`config.mk`:
```
export PLATFORM = asap7
export DESIGN_NAME = alu_bist
export DESIGN_NICKNAME = d
export VERILOG_FILES = /design/src/rtl/alu_bist.sv
export SDC_FILE = /design/constraint.sdc
export NUM_CORES = 1
export LEC_CHECK = 0
export BUFFER_PORTS_ARGS = -buffer_cell BUFx2_ASAP7_75t_R
export CAP_MARGIN = 10
export CORE_AREA = 1.5 1.5 13.6 13.8
export CORNER = TC
export CTS_CLUSTER_DIAMETER = 25
export DETAILED_ROUTE_END_ITERATION = 8
export DIE_AREA = 0 0 15.1 15.3
export GPL_ROUTABILITY_DRIVEN = 0
export PLACE_DENSITY = 0.84
export SYNTH_ARGS = -nofsm -noshare
export SYNTH_HDL_FRONTEND = slang
export SYNTH_SLANG_ARGS = --single-unit
```
`constraint.sdc`:
```
# times in ps, capacitances in fF
create_clock -name clk -period 545 [get_ports clk]
set_input_delay 109 -clock clk [delete_from_list [all_inputs] [get_ports clk]]
set_output_delay 109 -clock clk [all_outputs]
set_load 10 [all_outputs]
```
`src/rtl/alu_bist.sv`:
```
// alu_bist: BIST controller for the combinational ALU.
// It drives pseudo-random operand pairs through every defined aluc code
// (0..10, 12..15) and folds each r/z result into a 32-bit MISR. At the end
// of the run it compares the MISR with GOLDEN.
// Optional feature macro: ALU_BIST_ZCHK_EN enables a sticky z-consistency check.
`timescale 1ns/1ps
module alu_bist #(
  parameter int          VECTORS = 4,
  parameter logic [31:0] SEED    = 32'h00ff00ff,
  parameter logic [31:0] GOLDEN  = 32'h00000000
) (
  input  logic        clk,
  input  logic        rst_n,
  input  logic        start,
  output logic        busy,
  output logic        done,
  output logic        pass,
  output logic [31:0] signature,
  output logic        zerr,
  output logic [31:0] alu_a,
  output logic [31:0] alu_b,
  output logic [3:0]  alu_aluc,
  input  logic [31:0] alu_r,
  input  logic        alu_z
);

  typedef enum logic [1:0] {IDLE, APPLY, CAPTURE, DONE} state_t;

  localparam logic [31:0] SEED_EFF = (SEED == 32'h0) ? 32'h00000001 : SEED;
  localparam logic [7:0]  VEC_LAST = 8'(VECTORS - 1);
  localparam logic [3:0]  OP_LAST  = 4'd14;  // index of aluc 15

  // Shared LFSR / MISR shift-with-feedback
  function automatic logic [31:0] step(input logic [31:0] x);
    return {x[30:0], 1'b0} ^ (x[31] ? 32'h00400007 : 32'h0);
  endfunction

  state_t      state, state_nxt;
  logic [31:0] lfsr;
  logic [3:0]  op_idx;
  logic [7:0]  vec_cnt;
  logic [3:0]  op_code;
  logic        accept, last_vec, last_op;

  // Index 0..14 maps onto codes 0..10,12..15 so the reserved code 11 is skipped
  assign op_code  = (op_idx < 4'd11) ? op_idx : op_idx + 4'd1;
  assign last_vec = (vec_cnt == VEC_LAST);
  assign last_op  = (op_idx == OP_LAST);
  assign accept   = start && ((state == IDLE) || (state == DONE));

  // State register
  always_ff @(posedge clk or negedge rst_n) begin
    if (!rst_n) state <= IDLE;
    else        state <= state_nxt;
  end

  // Next-state logic: start only matters when idle or done
  always_comb begin
    state_nxt = state;
    case (state)
      IDLE, DONE: if (start) state_nxt = APPLY;
      APPLY:      state_nxt = CAPTURE;
      CAPTURE:    state_nxt = (last_vec && last_op) ? DONE : APPLY;
      default:    state_nxt = IDLE;
    endcase
  end

  // Datapath: operand generation, MISR compaction, counters and status
  always_ff @(posedge clk or negedge rst_n) begin
    if (!rst_n) begin
      lfsr      <= 32'h0;
      signature <= 32'h0;
      op_idx    <= 4'd0;
      vec_cnt   <= 8'd0;
      alu_a     <= 32'h0;
      alu_b     <= 32'h0;
      alu_aluc  <= 4'd0;
      busy      <= 1'b0;
      done      <= 1'b0;
    end else if (accept) begin
      lfsr      <= SEED_EFF;
      signature <= 32'h0;
      op_idx    <= 4'd0;
      vec_cnt   <= 8'd0;
      busy      <= 1'b1;
      done      <= 1'b0;
    end else if (state == APPLY) begin
      alu_a    <= lfsr;
      alu_b    <= {lfsr[15:0], lfsr[31:16]};
      alu_aluc <= op_code;
      lfsr     <= step(lfsr);
    end else if (state == CAPTURE) begin
      signature <= step(signature) ^ alu_r ^ {31'b0, alu_z};
      if (last_vec) begin
        vec_cnt <= 8'd0;
        op_idx  <= last_op ? 4'd0 : op_idx + 4'd1;
        if (last_op) begin
          busy <= 1'b0;
          done <= 1'b1;
        end
      end else begin
        vec_cnt <= vec_cnt + 8'd1;
      end
    end
  end

`ifdef ALU_BIST_ZCHK_EN
  logic zerr_q;

  // Sticky flag: zero flag disagrees with the result it accompanies
  always_ff @(posedge clk or negedge rst_n) begin
    if (!rst_n)                                   zerr_q <= 1'b0;
    else if (accept)                              zerr_q <= 1'b0;
    else if (state == CAPTURE &&
             (alu_z != (alu_r == 32'h0)))         zerr_q <= 1'b1;
  end

  assign zerr = zerr_q;
`else
  assign zerr = 1'b0;
`endif

  assign pass = done && (signature == GOLDEN) && !zerr;

endmodule

```
`asap7_excerpts/config.mk`:
```
# From asap7/config.mk (excerpt)
# The design's config.mk overrides what is set with ?=.
export DONT_USE_CELLS          = *x1p*_ASAP7* *xp*_ASAP7*
export DONT_USE_CELLS          += SDF* ICG*
export IO_PLACER_H             ?= M4
export IO_PLACER_V             ?= M5
export MIN_ROUTING_LAYER       ?= M2
export MIN_CLK_ROUTING_LAYER   ?= M4
export MAX_ROUTING_LAYER       ?= M7
```
`asap7_excerpts/tech.lef`:
```
# From asap7/lef/asap7_tech_1x_201209.lef (excerpt)
LAYER M1
  TYPE ROUTING ;
  DIRECTION VERTICAL ;
  PITCH 0.036 ;
  WIDTH 0.018 ;
END M1
LAYER M2
  TYPE ROUTING ;
  DIRECTION HORIZONTAL ;
  WIDTH 0.018 ;
  PITCH 0.045 0.036 ;
END M2
LAYER M3
  TYPE ROUTING ;
  DIRECTION VERTICAL ;
  PITCH 0.036 ;
  WIDTH 0.018 ;
END M3
LAYER M4
  TYPE ROUTING ;
  DIRECTION HORIZONTAL ;
  PITCH 0.048 ;
  WIDTH 0.024 ;
END M4
LAYER M5
  TYPE ROUTING ;
  DIRECTION VERTICAL ;
  PITCH 0.048 ;
  WIDTH 0.024 ;
END M5
LAYER M6
  TYPE ROUTING ;
  DIRECTION HORIZONTAL ;
  PITCH 0.064 ;
  WIDTH 0.032 ;
END M6
LAYER M7
  TYPE ROUTING ;
  DIRECTION VERTICAL ;
  PITCH 0.064 ;
  WIDTH 0.032 ;
  TYPE ROUTING ;
  DIRECTION VERTICAL ;
END M7
# From asap7/lef/asap7sc7p5t_28_R_1x_220121a.lef (excerpt)
SITE asap7sc7p5t
  CLASS CORE ;
  SIZE 0.054 BY 0.270 ;
END asap7sc7p5t
```
`asap7_excerpts/setRC.tcl`:
```
# From asap7/setRC.tcl (excerpt)
# kohm/um and fF/um, for estimates until the routed wires are extracted.
set_layer_rc -layer M2 -resistance 4.62311E-02 -capacitance 1.84542E-01
set_layer_rc -layer M3 -resistance 3.63251E-02 -capacitance 1.53955E-01
set_layer_rc -layer M4 -resistance 2.03083E-02 -capacitance 1.89434E-01
set_layer_rc -layer M5 -resistance 1.93005E-02 -capacitance 1.71593E-01
set_layer_rc -layer M6 -resistance 1.18619E-02 -capacitance 1.76146E-01
set_layer_rc -layer M7 -resistance 1.25311E-02 -capacitance 1.47030E-01
set_wire_rc -signal -resistance 3.23151E-02 -capacitance 1.73323E-01
set_wire_rc -clock -resistance 5.13971E-02 -capacitance 1.44549E-01
```
`asap7_excerpts/cells.lib`:
```
/* An excerpt, not the whole library; the values are those that the flow read. It holds, for a
   selection of cell families, the type with the most total area after synthesis of the first run.
   It also covers part of the worst setup path after layout of the first run. Some of that path's
   arcs have their delay table, in full. All files have the units and conditions of the first. Other
   cells, attributes and tables are omitted. */
/* asap7/lib/NLDM/asap7sc7p5t_INVBUF_RVT_TT_nldm_220122.lib.gz */
library (asap7sc7p5t_INVBUF_RVT_TT_nldm_211120) {
  delay_model : table_lookup;
  capacitive_load_unit (1,ff);
  leakage_power_unit : "1pW";
  time_unit : "1ps";
  voltage_unit : "1V";
  input_threshold_pct_fall : 50;
  input_threshold_pct_rise : 50;
  nom_temperature : 25;
  nom_voltage : 0.7;
  output_threshold_pct_fall : 50;
  output_threshold_pct_rise : 50;
  slew_lower_threshold_pct_fall : 10;
  slew_lower_threshold_pct_rise : 10;
  slew_upper_threshold_pct_fall : 90;
  slew_upper_threshold_pct_rise : 90;
  operating_conditions (PVT_0P7V_25C) {
    process : 1;
    temperature : 25;
    voltage : 0.7;
  }
  lu_table_template (delay_template_7x7_x1) {
    variable_1 : input_net_transition;
    variable_2 : total_output_net_capacitance;
  }
  cell (BUFx2_ASAP7_75t_R) {
    area : 0.0729;
    leakage_power () {
      value : 136.426;
    }
    pin (Y) {
      direction : output;
      function : "A";
      timing () {
        related_pin : "A";
        timing_sense : positive_unate;
        timing_type : combinational;
        cell_rise (delay_template_7x7_x1) {
          index_1 ("5, 10, 20, 40, 80, 160, 320");
          index_2 ("1.44, 2.88, 5.76, 11.52, 23.04, 46.08, 92.16");
          values ( \
            "17.1391, 20.4947, 26.5415, 38.1179, 60.9729, 106.576, 197.685", \
            "18.9382, 22.2233, 28.3809, 39.8884, 62.7182, 108.327, 199.436", \
            "22.2077, 25.515, 31.5351, 43.0399, 65.9169, 111.526, 202.637", \
            "27.6291, 31.04, 37.1229, 48.6769, 71.4952, 117.088, 208.215", \
            "34.9755, 38.488, 44.615, 56.2311, 79.1033, 124.755, 215.846", \
            "44.65, 48.4698, 54.6971, 66.3408, 89.2373, 135.164, 226.117", \
            "56.8816, 61.3067, 67.9985, 79.7046, 102.412, 148.057, 239.265" \
          );
        }
      }
    }
    pin (A) {
      direction : input;
      capacitance : 0.534279;
      rise_capacitance : 0.534279;
      fall_capacitance : 0.53423;
    }
  }
}
/* asap7/lib/NLDM/asap7sc7p5t_SEQ_RVT_TT_nldm_220123.lib */
library (asap7sc7p5t_SEQ_RVT_TT_nldm_220123) {
  lu_table_template (delay_template_7x7) {
    variable_1 : input_net_transition;
    variable_2 : total_output_net_capacitance;
  }
  cell (DFFASRHQNx1_ASAP7_75t_R) {
    area : 0.37908;
    leakage_power () {
      value : 288.555;
    }
    pin (QN) {
      direction : output;
      function : "IQN";
      timing () {
        related_pin : "CLK";
        timing_sense : non_unate;
        timing_type : rising_edge;
        cell_rise (delay_template_7x7) {
          index_1 ("5, 10, 20, 40, 80, 160, 320");
          index_2 ("0.72, 1.44, 2.88, 5.76, 11.52, 23.04, 46.08");
          values ( \
            "51.286, 56.4726, 65.0016, 79.1087, 103.387, 149.391, 240.437", \
            "53.0107, 58.1956, 66.7304, 80.8384, 105.117, 151.12, 242.151", \
            "56.3661, 61.5683, 70.0939, 84.197, 108.496, 154.343, 245.679", \
            "61.9452, 67.1315, 75.668, 89.7751, 114.05, 160.054, 251.087", \
            "69.8395, 75.034, 83.5705, 97.6775, 121.97, 167.944, 259.157", \
            "80.5917, 85.7686, 94.3048, 108.414, 132.658, 178.637, 269.669", \
            "94.6007, 99.7828, 108.309, 122.414, 146.703, 192.672, 283.54" \
          );
        }
      }
    }
    pin (CLK) {
      direction : input;
      capacitance : 0.462899;
      rise_capacitance : 0.462899;
      fall_capacitance : 0.461096;
    }
    pin (D) {
      direction : input;
      capacitance : 0.561679;
      rise_capacitance : 0.561679;
      fall_capacitance : 0.558755;
    }
    pin (RESETN) {
      direction : input;
      capacitance : 0.73979;
      rise_capacitance : 0.73979;
      fall_capacitance : 0.737324;
    }
    pin (SETN) {
      direction : input;
      capacitance : 1.07945;
      rise_capacitance : 1.07724;
      fall_capacitance : 1.07945;
    }
    ff (IQN,IQNN) {
      clear : "!SETN";
      clocked_on : "CLK";
      next_state : "!D";
      preset : "!RESETN";
    }
  }
}
/* asap7/lib/NLDM/asap7sc7p5t_SIMPLE_RVT_TT_nldm_211120.lib.gz */
library (asap7sc7p5t_SIMPLE_RVT_TT_nldm_211120) {
  lu_table_template (delay_template_7x7_x1) {
    variable_1 : input_net_transition;
    variable_2 : total_output_net_capacitance;
  }
  cell (AND4x1_ASAP7_75t_R) {
    area : 0.10206;
    pin (Y) {
      direction : output;
      function : "(A * B * C * D)";
      timing () {
        related_pin : "A";
        timing_sense : positive_unate;
        timing_type : combinational;
        cell_rise (delay_template_7x7_x1) {
          index_1 ("5, 10, 20, 40, 80, 160, 320");
          index_2 ("0.72, 1.44, 2.88, 5.76, 11.52, 23.04, 46.08");
          values ( \
            "26.4162, 30.5538, 37.5555, 49.8117, 72.9478, 118.481, 209.32", \
            "27.5484, 31.7214, 38.6715, 50.9295, 74.0567, 119.622, 210.427", \
            "30.1695, 34.3027, 41.2806, 53.5437, 76.6847, 122.23, 213.064", \
            "35.3455, 39.5415, 46.5247, 58.8428, 82.0134, 127.564, 218.403", \
            "42.5399, 46.7576, 53.8977, 66.5194, 89.9489, 135.52, 226.378", \
            "53.2209, 57.5079, 64.6794, 77.1649, 100.572, 146.763, 237.737", \
            "67.9885, 72.8673, 80.2046, 92.7084, 116.077, 162.231, 253.796" \
          );
        }
      }
    }
    pin (A) {
      direction : input;
      capacitance : 0.59462;
      rise_capacitance : 0.593463;
      fall_capacitance : 0.59462;
    }
    pin (B) {
      direction : input;
      capacitance : 0.552521;
      rise_capacitance : 0.552521;
      fall_capacitance : 0.541169;
    }
    pin (C) {
      direction : input;
      capacitance : 0.549304;
      rise_capacitance : 0.549304;
      fall_capacitance : 0.53609;
    }
    pin (D) {
      direction : input;
      capacitance : 0.567779;
      rise_capacitance : 0.567779;
      fall_capacitance : 0.554802;
    }
  }
  cell (XNOR2x2_ASAP7_75t_R) {
    area : 0.16038;
    leakage_power () {
      value : 236.537;
    }
    pin (Y) {
      direction : output;
      function : "(A * B) + (!A * !B)";
    }
    pin (A) {
      direction : input;
      capacitance : 0.972655;
      rise_capacitance : 0.968393;
      fall_capacitance : 0.972655;
    }
    pin (B) {
      direction : input;
      capacitance : 0.940348;
      rise_capacitance : 0.940348;
      fall_capacitance : 0.83577;
    }
  }
}
```
* Word level (Yosys, flattened, before mapping)
Cells that the tools add are included.
** Operators by class
- Add/subtract/negate cells :: 2
- Magnitude comparators :: 1
- Equal/unequal tests :: 7
- Multiplexer cells :: 30
- Bitwise operators :: 5
- Reduce and logical (&&, ||, !) cells :: 15
** Operators with widths (number)
- 32-bit two-way mux :: 5
- 32-bit by 23-bit XOR with 32-bit output :: 2
- 23-bit two-way mux :: 2
- 32-bit zero test :: 1
- 8-bit two-way mux :: 4
- 32-bit by 1-bit XOR with 32-bit output :: 1
- 32-bit XOR :: 1
- 4-bit two-way mux :: 6
- 1-bit two-way mux :: 10
- 8-bit by 1-bit adder with 8-bit output, second input constant :: 1
- 8-bit by 2-bit == test with 1-bit output, second input constant :: 1
- 2-bit nonzero test :: 4
- 2-bit case mux with 3 select lines :: 1
- 4-bit by 1-bit adder with 4-bit output, second input constant :: 1
- 2-bit == test, second input constant :: 2
- 4-bit == test, second input constant :: 1
- 4-bit < comparator, second input constant :: 1
- 2-bit two-way mux :: 2
- 2-bit != test, second input constant :: 2
- 2-bit AND reduction :: 2
- 4-bit AND reduction :: 1
- 1-bit logical AND :: 3
- 3-bit AND reduction :: 1
- 2-bit by 1-bit == test with 1-bit output, second input constant :: 1
- other kinds (4) :: 4
** Storage, ports and cells
- Register bits after elaboration :: 148
- Input bits :: 36
- Output and inout bits :: 104
- Logic and storage cells :: 70

* Logic depth before layout (Yosys ltp)
Gate-level depths: netlist of the first run.
- Depth in word-level cells :: 7
- Depth in mapped cells :: 6
- Depth with buffers taken out :: 4

* Least setup slack after synthesis of the first run
Ideal clock, no wire load.
- Path kind :: register to output
- Start :: register done
- End :: output port pass
- Data arrival time :: 243.6 ps
- Data required time :: 436.0 ps
- Slack :: 192.4 ps
- Stages on the path, launching flop included :: 5
- Buffers on the path :: 0
- Path through :: DFFASRHQNx1 INVx1 AND3x1 AND4x1 AND4x1
** On the way
- Word-level cells in the longest chain between the ends :: 1
** RTL lines
- from (decl) :: line 16 : output logic done,
- from (signal assigned) :: line 79 : done <= 1'b0;
- from (signal assigned) :: line 86 : done <= 1'b0;
- from (signal assigned) :: line 99 : done <= 1'b1;
- 1-bit logical AND :: line 123 : assign pass = done && (signature == GOLDEN) && !zerr;
- to (decl) :: line 17 : output logic pass,
No other way between the ends.

* Worst setup path in the final report of the first run
- Start :: register signature[24]
- End :: output port pass
** On the way
- Word-level cells in the longest chain between the ends :: 2
** RTL lines
- from (decl) :: line 18 : output logic [31:0] signature,
- from (signal assigned) :: line 93 : signature <= step(signature) ^ alu_r ^ {31'b0, alu_z};
- 32-bit zero test :: line 123
- 1-bit logical AND :: line 123
No other way between the ends.

* Cells and area after synthesis of the first run, for the excerpt's cell types
** Instances and area
- DFFASRHQNx1 :: number 116, area of all instances 43.973 µm²
- XNOR2x2 :: number 41, area of all instances 6.576 µm²
- BUFx2 :: number 57, area of all instances 4.155 µm²
- AND4x1 :: number 11, area of all instances 1.123 µm²
- other types (27) :: number 311, area of all instances 27.323 µm²
- all cells :: number 536, area of all instances 83.150 µm²

* Slew, load and delay along the final worst setup path of the first run
With extracted wires. A load is pins plus wire; the timer also models wire resistance, so a delay can differ from the table's value at that load.
** Start of the path
- Path kind :: register to output
- Clock arrival at the launching flip-flop :: 82.2 ps
** Arc by arc
- DFFASRHQNx1 :: timing arc CLK->QN, transitions rise->rise, wire delay to the input 0.0 ps, input transition 14.1 ps, fanout 3, output load 3.17 fF, arc delay 69.3 ps, arrival at the output 151.5 ps
- AND4x1 :: timing arc C->Y, transitions rise->rise, wire delay to the input 0.5 ps, input transition 42.6 ps, fanout 1, output load 0.84 fF, arc delay 36.3 ps, arrival at the output 188.2 ps
- AND5x1 :: timing arc E->Y, transitions rise->rise, wire delay to the input 0.1 ps, input transition 16.0 ps, fanout 1, output load 1.25 fF, arc delay 44.1 ps, arrival at the output 232.4 ps
- AND4x1 :: timing arc A->Y, transitions rise->rise, wire delay to the input 0.2 ps, input transition 21.3 ps, fanout 1, output load 0.79 fF, arc delay 30.9 ps, arrival at the output 263.5 ps
- AND4x1 :: timing arc D->Y, transitions rise->rise, wire delay to the input 0.1 ps, input transition 15.0 ps, fanout 1, output load 0.65 fF, arc delay 30.9 ps, arrival at the output 294.5 ps
- BUFx2 :: timing arc A->Y, transitions rise->rise, wire delay to the input 0.1 ps, input transition 14.2 ps, fanout 1, output load 10.41 fF, arc delay 38.3 ps, arrival at the output 332.8 ps
** End of the path
- Data arrival time :: 334.0 ps
- Data required time :: 436.0 ps
- Slack :: 102.0 ps

==> results of run 1 <==
==> power by group through the flow <==
stage / Sequential, mW / Clock (mW) / Combinational (mW)
after global routing: 0.550 / 0.305 / 0.916
after global placement: 0.542 / 0 / 0.882
final: 0.541 / 0.294 / 0.888
after floorplan: 0.525 / 0 / 0.764
after detailed placement: 0.546 / 0 / 0.890
after CTS: 0.541 / 0.296 / 0.892
==> stage by stage <==
step,utilization [%],setup WS [ps]
finish,69.93,102.0
global placement,66.21,117.8
detailed placement,66.21,106.9
global route,69.93,90.78
CTS,69.93,99.45
floorplan,-,192.4
==> per-layer routing <==
metal	up-vias	part of all wire, %	GRT usage [%]
M4	91	13	4.600
M5	0	4.7	3.152
M1	2079	-	-
M2	3081	32	18.60
M6	0	0	0
M7	-	0	0
M3	453	50	17.57
==> worst register-to-register path: stages (launching register included) <==
cell,delay (ps)
DFFASRHQNx1,107
INVx1,99
AND2x2,108
OA211x2,85
AOI21x1,14
==> path summary, 6_finish.rpt <==
kind	end	cells after the start	startpoint	slack (ps)
min in group clk	busy	1	busy	58
setup reg to reg	alu_aluc[0]	4	state[0]	111
setup / recovery	pass	5	signature[24]	102
hold reg to reg	busy	1	busy	58
hold / removal	alu_a[18]	1	rst_n	55
max in group asynchronous	alu_a[21]	2	rst_n	340
==> sequential cells by signal, indices dropped and copies added (netlist names) <==
name / flops
op_idx: 4
state: 2
busy: 1
alu_aluc: 4
alu_a: 31
signature: 32
vec_cnt: 8
alu_b: 1
lfsr: 32
done: 1
==> cell usage in the layout, fill, tap and decap left out, drive strengths merged, types with 7 or more instances in the layout <==
cell type and instances:
OA21 25, TIEHI 116, INV 90, NAND2 36, OR3 9, OAI22 16
AND4 11, XNOR2 41, AOI21 15, OAI21 10, AO32 33, AND3 22
BUF 171, AND2 7, DFFASRHQN 116, AO21 21
==> cells by family (layout without fill, tap and decap cells) <==
family / Yosys count / after routing / synth area share [%]
AOI/OAI and AO/OA: 125 / 125 / 17.18
xor gates and xnor gates: 41 / 41 / 7.908
adders and majority gates: 2 / 2 / 0.3156
buffers and inverters: 147 / 261 / 10.01
DFF: 116 / 116 / 52.88
other: 2 / 117 / 0.1052
and+or+nand+nor: 103 / 103 / 11.59
==> cell type report <==
| cell class | count | area [sq um] |
|---|---|---|
| Inverter | 85 | 3.732 |
| Timing Repair Buffer | 144 | 10.66 |
| Clock inverter | 5 | 0.3791 |
| Clock buffer | 27 | 5.059 |
| Tap cell | 90 | 2.624 |
| Multi-Input combinational cell | 271 | 30.76 |
| Tie cell | 117 | 5.118 |
| Fill cell | 674 | 44.00 |
| Sequential cell | 116 | 43.97 |
==> qor.yml, run 1 <==
outcome: "finished, final reports clean"
cts_buffers: 17
wirelength_um: 1666
synth_most_common_cell: "DFFASRHQNx1"
finalClockSkew_ps: 6.050
power_mw: 1.724
slowest_delay_ps: 69
wl_per_cell_um: 1.949
final_antenna_net_count: 0
core_sq_um: 146.3
p_comb_share_pct: 51.5
p_int_uw: 907.6
viasPerCell: 6.671
power_frac_clock_pct: 17.1
worstPathArrival_ps: 334
fin_cells: 855
tightest_slew_ps: 264.8
setup_violations: 0
clk_pin_slew_ps: 14
place_area_sq_um: 96.87
drtIter0Drc: 154
cts_sinks: 116
cts_tree: "done"
synth_common_cells: "116 x DFFASRHQNx1, 84 x INVx1, 57 x BUFx2, 41 x XNOR2x2, 36 x NAND2x1"
cp_num_buf_inv: 1
synthTopCellsByArea: "DFFASRHQNx1 53%, XNOR2x2 7.9%, BUFx2 5.0%"
maxCapViolCount: 0
ys_types: 31
wl_m4_um: 222
pwr-share-seq_pct: 31.4
crit_chain: "AND4x1, AND5x1, AND4x1, AND4x1, BUFx2"
grt_pass1_vias: 5367
dr.pass1.iters: 4
grt_start_max_net_pins: 78
sw_frac_of_total_pct: 47.35
worst_setup_path_start_kind: "register"
slew_headroom_pct: 17.25
cts_hold_buf: 0
synthArstFlopShare_pct: 100.0
synth_seq_cells: 116
cts_buffer_depth: 2
cts_setup_buffers: 0
yosysWarnings: 1
grt_first_pass_wirelength_um: 2651
dp_hpwl_um: 1230
rsz0062_at_grt: "no"
layout-drive-gt1-share_pct: 34.25
slowest_stage: "DFFASRHQNx1"
die-width_um: 15.10
area_delta_synth_final_pct: 23.04
crit_path_max_fanout: 3
finalCriticalPeriod_ps: 443.0
m2_length_um: 537
synthesis.instances: 536
peakVddDrop_mv: 4.099
layout.nets: 788
post-place-cells: 823
wl_m3_um: 826
grt.total_usage_pct: 8.923
dieArea_sq_um: 231.0
timing.hold.ws_ps: 55.31
drc: 0
worst_setup_path_end_kind: "output pin"
grt_overflow: 0
cp_top_family: "simple AND/OR/NAND/NOR gates"
htreeDepth: 4
synth_largest_area_cell: "DFFASRHQNx1"
vias: 5704
max_freq_mhz: 2257
powerDensity_nw_per_um2: 16850
crit_type: "reg2out"
yosysTopAreaCellShare_pct: 52.88
syn_area_sq_um: 83.15
cts-root-buf: "BUFx4"
finalHoldViolCount: 0
clk_latency_ps: 84
synth.avg_cell_area_sq_um: 0.1551
die_h_um: 15.30
yosysSeqAreaShare_pct: 52.88
antenna_cells_inserted: 0
cp_data_required_time_ps: 436
p_switching_uw: 816.2
postLayoutCellArea_sq_um: 102.3
rows: 45
start_util_pct: 56.83
slew_viol_final: 0
cpMostUsedCell: "AND4x1"
hold_path.class: "in2async"
leakagePower_nw: 65.47
period_share_pct: 81.29
io_buffers: 138
pin_count: 140
cts_resized: 0
synthFlopType: "DFFASRHQNx1"
setup-tns-final_ps: 0
Note: power is estimated with default switching activity, not from simulation.
==> run 2: changes to the inputs <==
CORE_AREA = 1.5 1.5 13.8 14   (was 1.5 1.5 13.6 13.8)
DIE_AREA = 0 0 15.3 15.5   (was 0 0 15.1 15.3)
PLACE_DENSITY = 0.82   (was 0.84)
clock period = 450 ps   (was 545 ps; I/O delays follow)
==> qor.yml, run 2 (same netlist as run 1, synthesis figures left out) <==
leakagePower_nw: 66.41
final_antenna_net_count: 0
antenna_cells_inserted: 0
crit_start: "signature[24]"
hold_path.class: "in2async"
m3_usage_pct: 16.96
finalHoldViolCount: 0
maxCapViolCount: 0
r2r-start: "state[0]"
finalClockSkew_ps: 4.525
grt_first_pass_wirelength_um: 2624
final_cell_mix: "139 x BUFx2, 116 x DFFASRHQNx1, 116 x TIEHIx1"
clk_pin_slew_ps: 14
cts_resized: 0
worst_setup_path_start_kind: "register"
reg2reg_setup_slack_ps: 110
rsz0062_at_grt: "no"
peakVddDrop_mv: 4.598
grt_pass1_vias: 5206
cts_setup_buffers: 0
crit_path_max_fanout: 3
htreeDepth: 4
slowest_stage: "DFFASRHQNx1"
cts_hold_buf: 0
power_mw: 2.080
grt_use_m4_pct: 4.223
outcome: "finished, final reports clean"
utilization_pct: 68.87
crit_chain: "AND4x1, AND5x1, AND4x1, AND4x1, BUFx2"
wl_per_cell_um: 1.933
setup-tns-final_ps: 0
grt_overflow: 0
area_delta_synth_final_pct: 23.36
slew_headroom_pct: 41.86
slew_viol_final: 0
viasPerCell: 6.807
drtIter0Drc: 219
max_freq_mhz: 2371
m2_usage_pct: 17.88
dr.pass1.iters: 4
layout.nets: 790
tightest_slew_ps: 186.1
cts_sinks: 116
final_common_cell: "BUFx2"
core_sq_um: 148.9
grt_start_max_net_pins: 66
crit_type: "reg2out"
start_util_pct: 55.83
worst_setup_path_end_kind: "output pin"
worstPathArrival_ps: 332
worstRegToRegCells: 6
cp_data_required_time_ps: 360
cts-root-buf: "BUFx4"
setup.worst_path.end: "pass"
timing.hold.ws_ps: 28.97
cpMostUsedCell: "AND4x1"
die-width_um: 15.30
period_share_pct: 93.71
drc: 0
rows: 45
cts_buffers: 17
cts_tree: "done"
dieArea_sq_um: 237.2
layout-drive-gt1-share_pct: 34.33
finalCriticalPeriod_ps: 421.7
powerDensity_nw_per_um2: 20280
slowest_delay_ps: 67
die_h_um: 15.50
r2r-end: "vec_cnt[2]"
pin_count: 140
clk_latency_ps: 83
largestRegisters: "lfsr: 32 flops, signature: 32 flops, alu_a: 31 flops"
io_buffers: 138
setup_violations: 0
cts_buffer_depth: 2
vias: 5827
top_usage_layer: "M2"
wirelength_um: 1655
grt.total_usage_pct: 8.543
dp_hpwl_um: 1209
==> run 2: how the worst min path moves through the flow <==
stage | endpoint | slack (ps) | cells after the start
after detailed placement | busy | 57 | 1
final | alu_a[19] | 29 | 1
after floorplan | alu_aluc[3] | 55 | 1
after CTS | alu_a[21] | 33 | 1
after global placement | alu_aluc[3] | 57 | 1
after global routing | alu_a[19] | 30 | 1
==> run 2: final cells by class <==
class	instances	area, sq um
tie	117	5.118
clock buffer	26	4.884
tap	90	2.624
inverter	85	3.732
clock inverter	5	0.4082
fill	700	46.36
multi-input combinational	271	30.76
sequential	116	43.97
timing repair buffer	146	11.07
==> run 2: through the flow <==
stage                     cells  setup WS, ps  instance area (sq um)
after global routing        856         18.03                  102.6
final                       856         28.28                  102.6
after floorplan             651         116.4                  88.18
after CTS                   856         27.04                  102.6
after detailed placement    825         106.7                  97.28
after global placement      825         112.6                  97.28
==> run 2: layer usage <==
layer	part of all wire [%]	vias to the layer above	routed length (um)
M2	33	3194	548
M5	4.2	0	69
M6	0	0	0
M7	0	-	0
M4	13	88	210
M1	-	2082	-
M3	50	463	826
==> run 2: worst max-delay path, delay by kind of cell, from the launching register on <==
kind	cells	cell delay (ps)
buffers and inverters	1	38
and+or+nand+nor	4	142
DFF	1	67
==> run 2: power by group <==
group | total [mW] | internal (mW) | switching (mW)
clock network | 0.350 | 0.225 | 0.125
registers | 0.654 | 0.517 | 0.137
logic | 1.08 | 0.351 | 0.726
==> run 3: changes to the inputs <==
ABC_AREA = 1   (was not set)
ABC_CLOCK_PERIOD_IN_PS = 450   (was not set)
CORE_AREA = 1.5 1.5 14.1 14.3   (was 1.5 1.5 13.8 14)
DIE_AREA = 0 0 15.6 15.8   (was 0 0 15.3 15.5)
PLACE_DENSITY = 0.81   (was 0.82)
==> qor.yml, run 3 <==
regArea_sq_um: 43.97
grt_start_max_net_pins: 63
cts_sinks: 116
crit_path_max_fanout: 2
worst_setup_path_end_kind: "output pin"
synth_common_cells: "116 x DFFASRHQNx1, 111 x INVx1, 60 x NAND2x1, 55 x AO21x1, 44 x BUFx2"
yosysTopAreaCellShare_pct: 50.90
hold_path.class: "in2async"
die_h_um: 15.80
cts_setup_buffers: 0
rows: 46
antenna_cells_inserted: 0
wirelength_um: 1718
wl_per_cell_um: 1.841
yosysWarnings: 1
dp_hpwl_um: 1279
worst_setup_path_start_kind: "register"
cp_num_buf_inv: 2
die-width_um: 15.60
grt_overflow: 0
io_buffers: 138
synthArstFlopShare_pct: 100.0
layout.nets: 865
clk_pin_slew_ps: 13
syn_area_sq_um: 86.39
multi_input_area_sq_um: 32.54
m2_length_um: 566
cts_resized: 0
cts_buffer_depth: 2
powerDensity_nw_per_um2: 7260
htreeDepth: 4
setup_violations: 0
setup-tns-final_ps: 0
finalCriticalPeriod_ps: 370.2
rsz0062_at_grt: "no"
cts-root-buf: "BUFx4"
synthesis.instances: 609
wl_m3_um: 892
slew_headroom_pct: 42.06
outcome: "finished, final reports clean"
synth_seq_cells: 116
crit_chain: "INVx1, NAND3x1, NOR2x1, NAND2x1, NOR3x1, BUFx2"
postLayoutCellArea_sq_um: 105.4
finalClockSkew_ps: 4.654
finalHoldViolCount: 0
layout-drive-gt1-share_pct: 32.34
pin_count: 140
slowest_delay_ps: 66
vias: 5930
final_common_cell: "BUFx2"
final_antenna_net_count: 0
grt_first_pass_wirelength_um: 2827
tightest_slew_ps: 185.4
synth.avg_cell_area_sq_um: 0.1418
core_sq_um: 156.3
leakagePower_nw: 83.05
start_util_pct: 55.28
power_uw: 765.6
clk_latency_ps: 83
synth_largest_area_cell: "DFFASRHQNx1"
final_cell_mix: "138 x BUFx2, 116 x DFFASRHQNx1, 116 x TIEHIx1"
cts_tree: "done"
grt_pass1_vias: 5851
synth_most_common_cell: "DFFASRHQNx1"
grt.total_usage_pct: 8.687
synthFlopType: "DFFASRHQNx1"
synthTopCellsByArea: "DFFASRHQNx1 51%, NAND2x1 6.1%, INVx1 5.6%"
largestRegisters: "lfsr: 32 flops, signature: 32 flops, alu_a: 31 flops"
dr.pass1.iters: 4
drc: 0
wl_m4_um: 198
viasPerCell: 6.356
dieArea_sq_um: 246.5
slowest_stage: "DFFASRHQNx1"
cp_data_required_time_ps: 360
drtIter0Drc: 145
cts_buffers: 17
crit_type: "reg2out"
cts_hold_buf: 0
n_fill_cell: 731
place_area_sq_um: 100.1
cp_top_family: "simple AND/OR/NAND/NOR gates"
peakVddDrop_mv: 2.758
maxCapViolCount: 0
ys_types: 34
period_share_pct: 82.27
max_freq_mhz: 2701
yosysSeqAreaShare_pct: 50.90
slew_viol_final: 0
worstPathArrival_ps: 280
area_delta_synth_final_pct: 22.06
-- run 3: changes by cell type after synthesis, moves of 11 or more --
cell / before / now
AND3x1: 22 / 33
AO21x1: 20 / 55
AO22x2: 0 / 30
AO32x1: 33 / 0
BUFx2: 57 / 44
INVx1: 84 / 111
NAND2x1: 36 / 60
NOR2x1: 4 / 30
OA21x2: 25 / 39
OAI22x1: 16 / 0
XNOR2x2: 41 / 4
-- run 3: layer usage --
metal  share of wire, %  track usage (%)
M2                   33            17.77
M3                   52            18.45
M4                   12            3.547
M5                  3.4            2.690
M6                    0                0
M7                    0                0
-- run 3: cells by family (layout without fill, tap and decap cells) --
kind of cell	after synthesis	count (layout)	synth area share (%)
AND/OR/NAND/NOR	166	166	18.01
flip-flops	116	116	50.90
buffers and inverters	172	289	11.32
AO/OA/AOI/OAI	146	146	18.36
other	2	117	0.1013
XOR/XNOR	7	7	1.300
-- run 3: area by class of cell --
type	instances	share of cell area, %
flip-flops and latches	116	41.70
multi-input cells	319	30.86
repair buffers	142	9.997
inverters	116	4.936
tie cells	117	4.853
clock buffers	26	4.729
well taps	92	2.544
clock inverters	5	0.3733
-- run 3: worst paths after layout --
kind	cells after the start	to	start	slack, ps
max in group asynchronous	2	vec_cnt[7]	rst_n	276
worst max register to register	6	signature[1]	state[0]	88
worst min register to register	1	busy	busy	57
min in group clk	2	state[0]	start	31
worst max-delay path	6	pass	done	80
worst min-delay path	1	alu_a[10]	rst_n	25
-- run 3: through the flow --
| step | worst slack [ps] | util (%) | cells | hold slack [ps] |
|---|---|---|---|---|
| global placement | 102.4 | 64.03 | 902 | 57.23 |
| finish | 79.79 | 67.48 | 933 | 24.89 |
| floorplan | 142.2 | - | 724 | 54.96 |
| detailed placement | 94.21 | 64.03 | 902 | 57.67 |
| global route | 67.61 | 67.48 | 933 | 23.49 |
| CTS | 77.38 | 67.48 | 933 | 30.37 |
-- run 3: power by group --
group,switching (mW),internal [mW],total (mW)
Combinational,0.125,0.0484,0.174
Clock,0.124,0.230,0.354
Sequential,0.0133,0.225,0.238
Total,0.262,0.503,0.766
